==> src/rtl/mem_byte_access.sv <==
// LC-3b memory-access stage: latches an LDW/LDB/STW/STB request, handshakes
// with memory, registers load data into MDR and extracts the addressed byte.
module mem_byte_access #(
  parameter int TIMEOUT = 16
) (
  input  logic        clock,
  input  logic        reset,
  input  logic        start,
  input  logic        we,
  input  logic        byte_op,
  input  logic [15:0] addr,
  input  logic [15:0] wdata,
  output logic        busy,
  output logic        done,
  output logic        err,
  output logic [15:0] mdr,
  output logic [7:0]  byte_out,
  output logic        mem_en,
  output logic        mem_we,
  output logic [1:0]  mem_wmask,
  output logic [15:0] mem_addr,
  output logic [15:0] mem_wdata,
  input  logic [15:0] mem_rdata,
  input  logic        mem_ready
);

  typedef enum logic [1:0] {
    IDLE,
    ACCESS,
    FAULT,
    DONE
  } state_t;

  localparam logic [7:0] LAST = 8'(TIMEOUT - 1);

  state_t      state, state_d;
  logic [7:0]  cnt, cnt_d;
  logic        lat_we, lat_we_d;
  logic        lat_byte, lat_byte_d;
  logic        lat_lo, lat_lo_d;
  logic        busy_d, done_d, err_d;
  logic        mem_en_d, mem_we_d;
  logic [1:0]  mem_wmask_d;
  logic [15:0] mem_addr_d, mem_wdata_d;
  logic [15:0] mdr_d;
  logic [7:0]  byte_out_d;

  always_ff @(posedge clock or posedge reset) begin
    if (reset) begin
      state     <= IDLE;
      cnt       <= '0;
      lat_we    <= 1'b0;
      lat_byte  <= 1'b0;
      lat_lo    <= 1'b0;
      busy      <= 1'b0;
      done      <= 1'b0;
      err       <= 1'b0;
      mem_en    <= 1'b0;
      mem_we    <= 1'b0;
      mem_wmask <= 2'b00;
      mem_addr  <= '0;
      mem_wdata <= '0;
      mdr       <= '0;
      byte_out  <= '0;
    end else begin
      state     <= state_d;
      cnt       <= cnt_d;
      lat_we    <= lat_we_d;
      lat_byte  <= lat_byte_d;
      lat_lo    <= lat_lo_d;
      busy      <= busy_d;
      done      <= done_d;
      err       <= err_d;
      mem_en    <= mem_en_d;
      mem_we    <= mem_we_d;
      mem_wmask <= mem_wmask_d;
      mem_addr  <= mem_addr_d;
      mem_wdata <= mem_wdata_d;
      mdr       <= mdr_d;
      byte_out  <= byte_out_d;
    end
  end

  always_comb begin
    state_d     = state;
    cnt_d       = cnt;
    lat_we_d    = lat_we;
    lat_byte_d  = lat_byte;
    lat_lo_d    = lat_lo;
    busy_d      = busy;
    done_d      = 1'b0;
    err_d       = err;
    mem_en_d    = mem_en;
    mem_we_d    = mem_we;
    mem_wmask_d = mem_wmask;
    mem_addr_d  = mem_addr;
    mem_wdata_d = mem_wdata;
    mdr_d       = mdr;
    byte_out_d  = byte_out;

    unique case (state)
      IDLE: begin
        if (start) begin
          lat_we_d   = we;
          lat_byte_d = byte_op;
          lat_lo_d   = addr[0];
          busy_d     = 1'b1;
          err_d      = 1'b0;
          cnt_d      = '0;
          if (!byte_op && addr[0]) begin
            state_d = FAULT;
          end else begin
            state_d     = ACCESS;
            mem_en_d    = 1'b1;
            mem_we_d    = we;
            mem_addr_d  = {addr[15:1], 1'b0};
            mem_wdata_d = byte_op ? {wdata[7:0], wdata[7:0]} : wdata;
            // loads always fetch the full word; only byte stores narrow lanes
            mem_wmask_d = (we && byte_op) ?
                          (addr[0] ? 2'b10 : 2'b01) : 2'b11;
          end
        end
      end
      ACCESS: begin
        cnt_d = cnt + 8'd1;
        if (mem_ready) begin
          state_d  = DONE;
          done_d   = 1'b1;
          err_d    = 1'b0;
          mem_en_d = 1'b0;
          mem_we_d = 1'b0;
          if (!lat_we) begin
            mdr_d      = mem_rdata;
            byte_out_d = (lat_byte && lat_lo) ?
                         mem_rdata[15:8] : mem_rdata[7:0];
          end
        end else if (cnt == LAST) begin
          state_d  = DONE;
          done_d   = 1'b1;
          err_d    = 1'b1;
          mem_en_d = 1'b0;
          mem_we_d = 1'b0;
        end
      end
      FAULT: begin
        state_d = DONE;
        done_d  = 1'b1;
        err_d   = 1'b1;
      end
      DONE: begin
        state_d = IDLE;
        busy_d  = 1'b0;
      end
      default: begin
        state_d = IDLE;
      end
    endcase
  end

endmodule
==> config.mk <==
export PLATFORM = ihp-sg13g2
export DESIGN_NAME = mem_byte_access
export DESIGN_NICKNAME = d
export VERILOG_FILES = /design/src/rtl/mem_byte_access.sv
export SDC_FILE = /design/constraint.sdc
export NUM_CORES = 1
export LEC_CHECK = 0
export ABC_AREA = 1
export BUFFER_PORTS_ARGS = -buffer_cell sg13g2_buf_4
export CORE_MARGIN = 20
export CORE_UTILIZATION = 45
export DETAILED_ROUTE_END_ITERATION = 16
export GPL_TIMING_DRIVEN = 0
export PLACE_DENSITY = 0.73
export SYNTH_ARGS = -nofsm -noshare
export SYNTH_HDL_FRONTEND = slang
export SYNTH_SLANG_ARGS = --single-unit
==> constraint.sdc <==
create_clock -name clock -period 2.3 [get_ports clock]
set_input_delay 0.115 -clock clock [delete_from_list [all_inputs] [get_ports clock]]
set_output_delay 0.115 -clock clock [all_outputs]
set_load 0.01 [all_outputs]
After elaboration in Yosys (flattened, before gate mapping). Index checks and enable logic that the tools add are counted. W data, S select, Z words.

Output and inout bits: 63. Register bits after elaboration: 75.

Multiplexer cells: 28. Reductions and logical operators: 16. Bitwise gates (word level): 2. Eq/ne operators: 7. Add/sub/neg operators: 1.

Operators by type and width (number): $mux W16 (1); $mux W8 (2); $pmux W8 S2 (1); $mux W1 (12); $mux W2 (6); $reduce_and A3 Y1 (3); $add A8 B1 Y8 const B (1); $eq A8 B4 Y1 const B (1); $pmux W1 S2 (4); $pmux W2 S4 (1); $reduce_and A2 Y1 (4); $eq A2 B2 Y1 const B (2); $ne A2 B2 Y1 const B (2); $reduce_and A4 Y1 (1); $reduce_bool A2 Y1 (2); $logic_and A1 B1 Y1 (3); $ne A3 B3 Y1 const B (1); $pmux W1 S3 (1); $reduce_bool A3 Y1 (1); $eq A2 B1 Y1 const B (1); $logic_not A2 Y1 (1); $not A1 Y1 (2); $logic_not A1 Y1 (1).

Depth between registers and ports, before layout. Gate-level depths: netlist of the first run.

Depth after elaboration: 5. Depth in mapped cells: 8.

Least setup slack after synthesis of the first run. No wires, ideal clock.

Kind: register to register. From: register state[0]. To: register mem_addr[10]. Setup slack: 1.349 ns. Clock period less this slack: 0.951 ns. Data arrival time: 0.833 ns. Cell stages (with the launch flop): 8. Required time: 2.182 ns. Path buffers: 2. Cell sequence: dfrbpq_1 > nor2_2 > nand2_2 > inv_4 > nand2_2 > buf_8 > buf_16 > mux2_1.

Cells in the longest elaborated chain, start to end: 2.

RTL lines: from (decl) (RTL line 36) `state_t state, state_d;`; from (signal assigned) (RTL line 66) `state <= state_d;`; $logic_not A2 Y1 (RTL line 101) `unique case (state)`; $reduce_and A3 Y1 (no source line); to (signal assigned) (RTL line 77) `mem_addr <= mem_addr_d;`; to (decl) (RTL line 21) `output logic [15:0] mem_addr,`.

No other way between the ends. A chain may end at the register's enable or synchronous reset.

Worst setup path in the final report of the first run.
From: register state[0]. To: register mem_wdata[0].

Cells in the longest elaborated chain, start to end: 2.

RTL lines: $logic_not A2 Y1 (RTL line 101); $reduce_and A3 Y1 (no source line); to (signal assigned) (RTL line 78) `mem_wdata <= mem_wdata_d;`; to (decl) (RTL line 22) `output logic [15:0] mem_wdata,`.

No other way between the ends.

==> impl_metrics.csv, run 1 <==
group,metric,value,unit
final_layout,layout.nets,555,
final_layout,nFillCells,540,
setup_path,ff2ff_path_depth,9,
sta,fmax,712,MHz
min_path,hold_depth,3,
sta,rsz0062_at_grt,"no",
drt,dr_total_vias,2791,
drt,first_iter_violations,140,
sta,hold_viol,0,
global_route,grt.overflow.total,0,
sta,setup_violations,0,
floorplan,coreArea,12500,µm²
power_and_ir_drop,p_leak,0.319,µW
setup_path,crit_buf_inv,5,
sta,tightest_slew,0.256,ns
clock_tree,clock-root-buffer,"buf_4",
setup_path,cp.required,2.51,ns
clock_tree,numCtsBuffers,17,
global_route,grt_max_degree,17,
synthesis,yosysWarningCount,1,
drt,wl_metal2,7490,µm
min_path,worstHoldPathType,"input port to flip-flop",
final_layout,area_growth,49.8,%
floorplan,dieWidth,155,µm
floorplan,start_util,47.1,%
drt,top_layer_used,"Metal5",
synthesis,syn_inst,302,
synthesis,ys_seq_area_share,62.2,%
placed_design,portBuffers,115,
flow_run,max_cap_viol_count,0,
setup_path,crit_fanout,8,
global_route,grt_pass1_vias,2963,
floorplan,io_pins,117,
setup_path,slowest_stage,"dfrbpq_1",
sta,min_period,1.40,ns
min_path,hold_path_end,"mem_wmask[0]",
setup_path,r2r_slack,0.90,ns
global_route,grt_pass1_wl,21400,µm
sta,final.period_utilization,61.1,%
drt,drc_errors,0,
setup_path,arrival,1.62,ns
drt,vias_per_cell,5.54,
setup_path,path_class,"flip-flop to flip-flop",
clock_tree,clockBufferDepth,2,
placed_design,dp_hpwl,10500,µm
sta,drv_slew,0,
drt,route.metal3.wl,6210,µm
status,status,"finished, violations left",
clock_tree,cts.sinks,75,
setup_path,end_kind,"flip-flop",
clock_tree,postCtsSetupBuffers,0,
status,failed_checks,"max-fanout violations",
global_route,antenna_found_initial,0,
setup_path,cpPeakStageDelay,0.23,ns
setup_path,cpLargestDelayFamily,"buffers and inverters",
placed_design,gp_congestion,0.565,
sta,tns,0,ns
floorplan,dieArea,23900,µm²
power_and_ir_drop,power_density,593,nW/µm²
drt,first_pass_iters,4,
floorplan,n_tap_cell,0,
sta,slew_headroom,89.8,%
setup_path,rr_startpoint,"state[0]",
clock_tree,clk_latency,0.33,ns
synthesis,netlist_area,5900,µm²
setup_path,cp_cell_sequence,"nor2_2, nand2_2, buf_1, inv_4, nand2_2, buf_8, buf_16, buf_1, mux2_1",
drt,wl,14000,µm
floorplan,die_y,155,µm
clock_tree,cts_tree,"done",
clock_tree,h-tree-depth,4,
sta,drv_fanout,1,
placed_design,dpl_cell_area,7740,µm²
drt,wl_per_cell,27.7,µm
drt,antenna_left,0,
drt,routed-wl-metal4,251,µm
synthesis,synth-main-ff-cell,"dfrbpq_1",
final_layout,finalInstanceArea,8850,µm²
synthesis,synth_nets,356,
clock_tree,cts_resized,0,
global_route,grtUsageTotal,8.14,%
setup_path,r2r_end,"mem_wdata[0]",
setup_path,crit_cells,9,
sta,clock_skew,0.00323,ns
power_and_ir_drop,vdd_ir_drop_max,0.00715,V
min_path,worstHoldStart,"addr[0]",
setup_path,start_kind,"flip-flop",
floorplan,rows,29,
final_layout,n_antenna_cell,0,
synthesis,synth_cell_type_count,24,
clock_tree,postCtsHoldBufs,42,
clock_tree,clkTransAtPathRegs,0.03,ns
synthesis,avgSynthCellArea,19.5,µm²
synthesis,ys_seq_elements,75,
final_layout,drive_above_1_share,28.6,%
## logic make-up after synthesis
logic type / count (synthesis) / share of synthesized area, %
buf+inv: 42 / 6.33
mux: 30 / 9.22
other cells: 1 / 0.123
simple gates: 92 / 12.2
compound gates: 62 / 9.86
flops: 75 / 62.2
## area by class of cell
type	instances	area, µm²	area share, %
Sequential cell	75	3670	41.5
Timing Repair Buffer	180	2520	28.5
Multi-Input combinational cell	184	1850	20.9
Clock buffer	17	392	4.43
Buffer	13	210	2.38
Inverter	29	163	1.85
Clock inverter	5	27.2	0.308
Tie cell	1	7.26	0.0821
## stage by stage
stage / utilization, % / instances / worst slack, ns / total power (µW) / hold WS, ns
global route: 70.6 / 504 / 0.779 / 5500 / 0.0119
floorplan: - / 302 / 0.673 / 3450 / 0.196
CTS: 70.6 / 504 / 0.880 / 5270 / 0.00894
detailed placement: 61.8 / 440 / 0.884 / 4340 / 0.279
finish: 70.6 / 504 / 0.896 / 5240 / 0.0268
global placement: 60.5 / 417 / 0.147 / 4280 / 0.280
## worst max-delay path by stage
| stage | start | end | slack [ns] |
|---|---|---|---|
| after floorplan | reset | busy | 0.67 |
| after global placement | reset | busy | 0.15 |
| after detailed placement | state[0] | mem_wdata[0] | 0.88 |
| after CTS | state[0] | mem_wdata[0] | 0.88 |
| after global routing | state[0] | mem_wdata[0] | 0.78 |
| final | state[0] | mem_wdata[0] | 0.90 |
## state kept, by name, summed over array words and instances, names as in the netlist
register   flops
busy           1
lat_lo         1
lat_byte       1
state          2
done           1
mem_en         1
cnt            8
mem_addr      15
mem_wdata     16
mdr           16
byte_out       8
lat_we         1
err            1
mem_we         1
mem_wmask      2
## routing by layer
metal	vias to the layer above	GRT usage, %
Metal3	45	12.5
Metal5	-	0
Metal1	1459	-
Metal2	1285	21.1
Metal4	2	0
## power by group
group / total, µW / switching [µW] / internal, µW
registers: 2810 / 226 / 2590
logic: 1560 / 667 / 894
clock network: 870 / 340 / 530
## tightest hold or removal path: stages
cell and delay [ns]:
buf_4 0.08, a21oi_1 0.06, a21o_1 0.07
## placed cells by master (no fill, tap or decap), drive strengths merged
cell	count
a21o	3
a21oi	12
a221oi	1
a22oi	2
and3	1
buf	168
dfrbpq	75
dlygate4sd3	42
inv	34
mux2	30
nand2	58
nand2b	7
nand3	6
nor2	14
nor2b	1
nor3	5
o21ai	44
tielo	1
## cells in the mapped netlist, types with 2 or more instances
library cell,n,share of area (%)
nand2b_1,7,1.1
dfrbpq_1,75,62
buf_4,3,0.74
nand2_1,55,6.8
nor2_1,13,1.6
nand2_2,3,0.55
a22oi_1,2,0.37
mux2_1,30,9.2
buf_1,6,0.74
o21ai_1,44,6.8
inv_1,28,2.6
buf_16,2,1.5
nand3_1,6,0.92
nor3_1,5,0.77
a21oi_1,12,1.8
a21o_1,3,0.65
(Power assumes the default switching activity.)
==> run 2: changes to the inputs <==
==> constraint.sdc (replaced) <==
create_clock -name clock -period 1.3 [get_ports clock]
set_input_delay 0.065 -clock clock [delete_from_list [all_inputs] [get_ports clock]]
set_output_delay 0.065 -clock clock [all_outputs]
set_load 0.01 [all_outputs]
==> run 2 against run 1 <==
The run still ends with max-fanout violations unresolved. Global-route usage is 0.21 points higher. Via count is 1.5% higher. Non-clock buffer count is 13 higher. Sequential cell count stayed put. First-iteration DRC count is 19% higher. Clock power is 77% higher.
==> impl_metrics.csv, run 2 (synthesis gave the netlist of run 1 again) <==
group,metric,value,unit
final_layout,layout.nets,568,
power_and_ir_drop,vdd_ir_drop_max,0.0115,V
final_layout,nFillCells,508,
global_route,grt_max_degree,17,
setup_path,cpPeakStageDelay,0.20,ns
drt,top_layer_used,"Metal4",
final_layout,instances_no_fill,517,
floorplan,dieArea,23900,µm²
setup_path,ff2ff_path_depth,9,
drt,routed-wl-metal4,178,µm
sta,drv_slew,0,
power_and_ir_drop,p_comb_share,30.2,%
setup_path,start_kind,"flip-flop",
floorplan,die_y,155,µm
drt,wl_metal2,7970,µm
power_and_ir_drop,p_leak,0.315,µW
min_path,hold_depth,4,
floorplan,dieWidth,155,µm
final_layout,drive_above_1_share,30.0,%
power_and_ir_drop,p_seq_share,53.3,%
clock_tree,clkTransAtPathRegs,0.03,ns
global_route,grt_pass1_vias,3044,
sta,holdWs,0.0476,ns
min_path,worstHoldPathType,"input port to flip-flop",
sta,drv_fanout,1,
sta,slew_headroom,89.5,%
drt,vias_per_cell,5.48,
global_route,antenna_found_initial,0,
flow_run,max_cap_viol_count,0,
clock_tree,clockBufferDepth,2,
drt,antenna_left,0,
power_and_ir_drop,power.switching,2210,µW
setup_path,crit_fanout,8,
final_layout,layout_commonest_cell,"buf_4",
drt,drc_errors,0,
sta,setup_violations,0,
drt,route.metal3.wl,6390,µm
setup_path,slowest_stage,"dfrbpq_2",
clock_tree,numCtsBuffers,17,
status,status,"finished, violations left",
floorplan,n_tap_cell,0,
floorplan,start_util,47.1,%
power_and_ir_drop,power_density,1030,nW/µm²
global_route,grt_pass1_wl,21900,µm
clock_tree,h-tree-depth,4,
final_layout,multiInputGateArea,1850,µm²
sta,fmax,816,MHz
setup_path,arrival,1.42,ns
setup_path,cp.required,1.50,ns
final_layout,top_regs,"mdr (16), mem_wdata (16), mem_addr (15)",
setup_path,end_kind,"flip-flop",
setup_path,path_class,"flip-flop to flip-flop",
drt,dr_total_vias,2834,
setup_path,cp_cell_sequence,"inv_1, nand2_2, inv_1, nand3_1, buf_1, buf_1, buf_1, nand2_1, o21ai_1",
placed_design,gp_congestion,0.568,
drt,first_iter_violations,166,
sta,final.period_utilization,94.2,%
clock_tree,clk_latency,0.33,ns
power_and_ir_drop,p_clk_share,16.5,%
clock_tree,cts.sinks,75,
final_layout,register_area,3680,µm²
clock_tree,clock-root-buffer,"buf_4",
final_layout,final_cell_mix,"buf_4 (120), dfrbpq_1 (73), nand2_1 (54)",
clock_tree,cts_tree,"done",
drt,first_pass_iters,4,
drt,wl_per_cell,28.1,µm
status,failed_checks,"max-fanout violations",
placed_design,portBuffers,115,
floorplan,rows,29,
sta,hold_viol,0,
global_route,grt.overflow.total,0,
final_layout,n_antenna_cell,0,
power_and_ir_drop,p_int,7140,µW
setup_path,crit_top_cell,"buf_1",
sta,clock_skew,0.00335,ns
sta,tightest_slew,0.263,ns
sta,min_period,1.23,ns
placed_design,dp_hpwl,10400,µm
drt,wl,14500,µm
power_and_ir_drop,power,9350,µW
global_route,grtUsageTotal,8.34,%
power_and_ir_drop,p_sw_share,23.6,%
placed_design,dp_cells,441,
floorplan,coreArea,12500,µm²
floorplan,io_pins,117,
final_layout,area_growth,53.3,%
[run 2: cell count changes in the layout (fill, tap and decap cells not counted)]
cell | before | now
dlygate4sd3_1 | 42 | 51
buf_2 | 1 | 7
buf_1 | 29 | 26
dfrbpq_1 | 75 | 73
dfrbpq_2 | 0 | 2
buf_4 | 119 | 120
inv_1 | 33 | 32
inv_2 | 0 | 1
nand2_1 | 55 | 54
nand2_2 | 3 | 4
[run 2: routing by layer]
layer / vias to the layer above / GRT usage, %
Metal1: 1482 / -
Metal2: 1313 / 21.7
Metal3: 39 / 12.8
Metal4: 0 / 0
Metal5: - / 0
[run 2: metrics by stage]
step / util (%) / cell area, µm² / TNS [ns] / setup slack [ns]
floorplan: - / 5910 / 0 / 0.349
global placement: 60.5 / 7580 / 0 / 0.0498
detailed placement: 61.9 / 7750 / -1.79 / -0.124
CTS: 71.9 / 9010 / 0 / 0.00576
global route: 72.3 / 9050 / -0.0449 / -0.0225
finish: 72.3 / 9050 / 0 / 0.0750
[run 2: cell type report]
cell class                 count  share of cell area [%]
inverter                      29                    1.82
clock buffer                  17                    4.33
clock inverter                 5                   0.301
timing repair buffer         193                    30.0
multi-input combinational    184                    20.5
buffer                        13                    2.33
tie                            1                  0.0802
sequential                    75                    40.6
[run 2: what timing repair did]
item / CTS / global route
pin swaps: 0 / 1
hold endpoints to repair: 64 / 0
setup buffers: 0 / 3
resized for setup: 3 / 8
setup endpoints to repair: 24 / 40
hold buffers: 51 / 0
[run 2: worst paths after layout]
check                      slack [ns]  startpoint       endpoint
max                              0.07    state[1]    byte_out[1]
min                              0.05   wdata[12]  mem_wdata[12]
max reg2reg                      0.07    state[1]    byte_out[1]
min reg2reg                      0.29      cnt[7]         cnt[7]
max in group asynchronous        0.80       reset       lat_byte
min in group asynchronous        0.14       reset   mem_wmask[1]
[run 2: power by group through the flow]
stage	Combinational [µW]	Sequential, µW	Clock [µW]
detailed placement	2680	4990	0
global route	3070	5060	1650
floorplan	1030	5080	0
CTS	2800	4970	1560
finish	2830	4980	1540
global placement	2590	4970	0
[run 2: critical path: cells and delay by family (launching register included)]
| kind | cells | cell delay (ns) |
|---|---|---|
| AO/OA/AOI/OAI | 1 | 0.08 |
| AND/OR/NAND/NOR | 3 | 0.27 |
| flip-flops | 1 | 0.20 |
| buffers and inverters | 5 | 0.54 |
==> run 3: changes to the inputs <==
--- a/config.mk
+++ b/config.mk
@@ -9,6 +9,8 @@
 export BUFFER_PORTS_ARGS = -buffer_cell sg13g2_buf_4
 export CORE_MARGIN = 20
 export CORE_UTILIZATION = 45
+export CTS_BUF_LIST = sg13g2_buf_16
+export CTS_CLUSTER_DIAMETER = 40
 export DETAILED_ROUTE_END_ITERATION = 16
 export GPL_TIMING_DRIVEN = 0
 export PLACE_DENSITY = 0.73
==> run 3 against run 2 <==
The run still ends with max-fanout violations unresolved. First-iteration DRC count fell by 24%. Setup slack gained 0.052 ns. Sequential share of layout area increased by 2.0 points. Core utilization down 3.3 points. Final cell count down 9.1%. Critical path type unchanged. Largest power group unchanged.
==> impl_metrics.csv, run 3 (synthesis gave the netlist of run 1 again) <==
group,metric,value,unit
status,status,"finished, violations left",
status,failed_checks,"max-fanout violations",
sta,slew_headroom,89.7,%
floorplan,dieArea,23900,µm²
clock_tree,numCtsBuffers,17,
sta,tightest_slew,0.259,ns
clock_tree,clk_latency,0.21,ns
final_layout,top_regs,"mdr (16), mem_wdata (16), mem_addr (15)",
sta,drv_slew,0,
floorplan,n_tap_cell,0,
clock_tree,cts.sinks,75,
final_layout,n_antenna_cell,0,
final_layout,layout.nets,521,
flow_run,max_cap_viol_count,0,
global_route,grt_max_degree,17,
global_route,grt_pass1_wl,19700,µm
setup_path,path_class,"flip-flop to flip-flop",
sta,min_period,1.17,ns
drt,antenna_left,0,
drt,first_iter_violations,126,
sta,clock_skew,0.00413,ns
min_path,worstHoldStart,"start",
sta,setup_violations,0,
floorplan,start_util,47.1,%
global_route,antenna_found_initial,0,
drt,wl_per_cell,27.5,µm
clock_tree,clkTransAtPathRegs,0.02,ns
floorplan,die_y,155,µm
setup_path,cp.required,1.39,ns
min_path,worstHoldPathType,"input port to flip-flop",
final_layout,layout_commonest_cell,"buf_4",
power_and_ir_drop,p_leak,0.333,µW
clock_tree,clockBufferDepth,2,
placed_design,dp_slack,-0.124,ns
clock_tree,cts_tree,"done",
drt,drc_errors,0,
drt,dr_total_vias,2610,
floorplan,dieWidth,155,µm
clock_tree,h-tree-depth,4,
sta,tns,0,ns
drt,wl,12900,µm
sta,drv_fanout,1,
placed_design,dp_hpwl,10400,µm
placed_design,gp_congestion,0.568,
final_layout,drive_above_1_share,32.6,%
floorplan,rows,29,
floorplan,io_pins,117,
setup_path,end_kind,"flip-flop",
power_and_ir_drop,power_density,1200,nW/µm²
sta,fin_ws,0.127,ns
sta,hold_viol,0,
sta,final.period_utilization,90.2,%
clock_tree,postCtsHoldBufs,0,
sta,fmax,852,MHz
setup_path,cp-startpoint,"state[1]",
final_layout,area_growth,46.2,%
placed_design,portBuffers,115,
sta,holdWs,0.0229,ns
global_route,grtUsageTotal,7.52,%
sta,rsz0062_at_grt,"no",
global_route,grt_pass1_vias,2806,
setup_path,crit_fanout,8,
setup_path,start_kind,"flip-flop",
drt,vias_per_cell,5.55,
global_route,grt.overflow.total,0,
drt,first_pass_iters,4,
power_and_ir_drop,vdd_ir_drop_max,0.0160,V
setup_path,arrival,1.26,ns
clock_tree,clock-root-buffer,"buf_16",
floorplan,coreArea,12500,µm²
final_layout,final_cell_mix,"buf_4 (121), dfrbpq_1 (74), nand2_1 (55)",
setup_path,rr_startpoint,"state[1]",
[run 3: critical path, stage by stage (launching register included)]
cell      delay, ns
dfrbpq_1       0.21
nor2_2         0.11
nand2_2        0.09
buf_4          0.11
inv_4          0.05
nand2_2        0.05
buf_8          0.10
buf_16         0.08
buf_4          0.10
mux2_1         0.14
[run 3: worst paths after layout]
check                          endpoint  slack (ns)  cells past startpoint
max in group asynchronous      lat_byte        0.71                      5
min in group asynchronous  mem_wmask[1]        0.25                      3
max reg2reg                mem_wdata[1]        0.13                      9
min                              cnt[1]        0.02                      2
max                        mem_wdata[1]        0.13                      9
min reg2reg                      cnt[7]        0.29                      1
[run 3: power by group]
part / internal, µW / total [µW] / switching [µW]
logic: 1560 / 2720 / 1160
registers: 4590 / 4970 / 385
clock network: 1890 / 2640 / 749
total: 8040 / 10300 / 2290
[run 3: repair_timing]
action / 4_1_cts / 5_1_grt
endpoints found under the setup margin: 25 / 43
setup buffers: 0 / 7
pin swaps: 0 / 1
gates resized for setup: 3 / 8
gates cloned: 0 / 0
[run 3: area by class of cell]
| type | count | area, µm² |
|---|---|---|
| Buffer | 13 | 210 |
| Fill cell | 539 | 3890 |
| Inverter | 29 | 165 |
| Tie cell | 1 | 7.26 |
| Multi-Input combinational cell | 184 | 1850 |
| Timing Repair Buffer | 146 | 1920 |
| Clock buffer | 17 | 771 |
| Sequential cell | 75 | 3680 |
| Clock inverter | 5 | 27.2 |
[run 3: metrics by stage]
stage	util, %	cell area, µm²	std cells	power [µW]
floorplan	-	5910	302	6100
global placement	60.5	7580	417	7560
detailed placement	61.9	7750	441	7670
CTS	68.3	8550	463	10400
global route	68.9	8630	470	10800
finish	68.9	8630	470	10300
[run 3: routing by layer]
layer / vias up / routed length [µm] / global-route usage (%)
Metal1: 1391 / - / -
Metal2: 1188 / 6580 / 18.3
Metal3: 31 / 6230 / 12.5
Metal4: 0 / 113 / 0
Metal5: - / 0 / 0
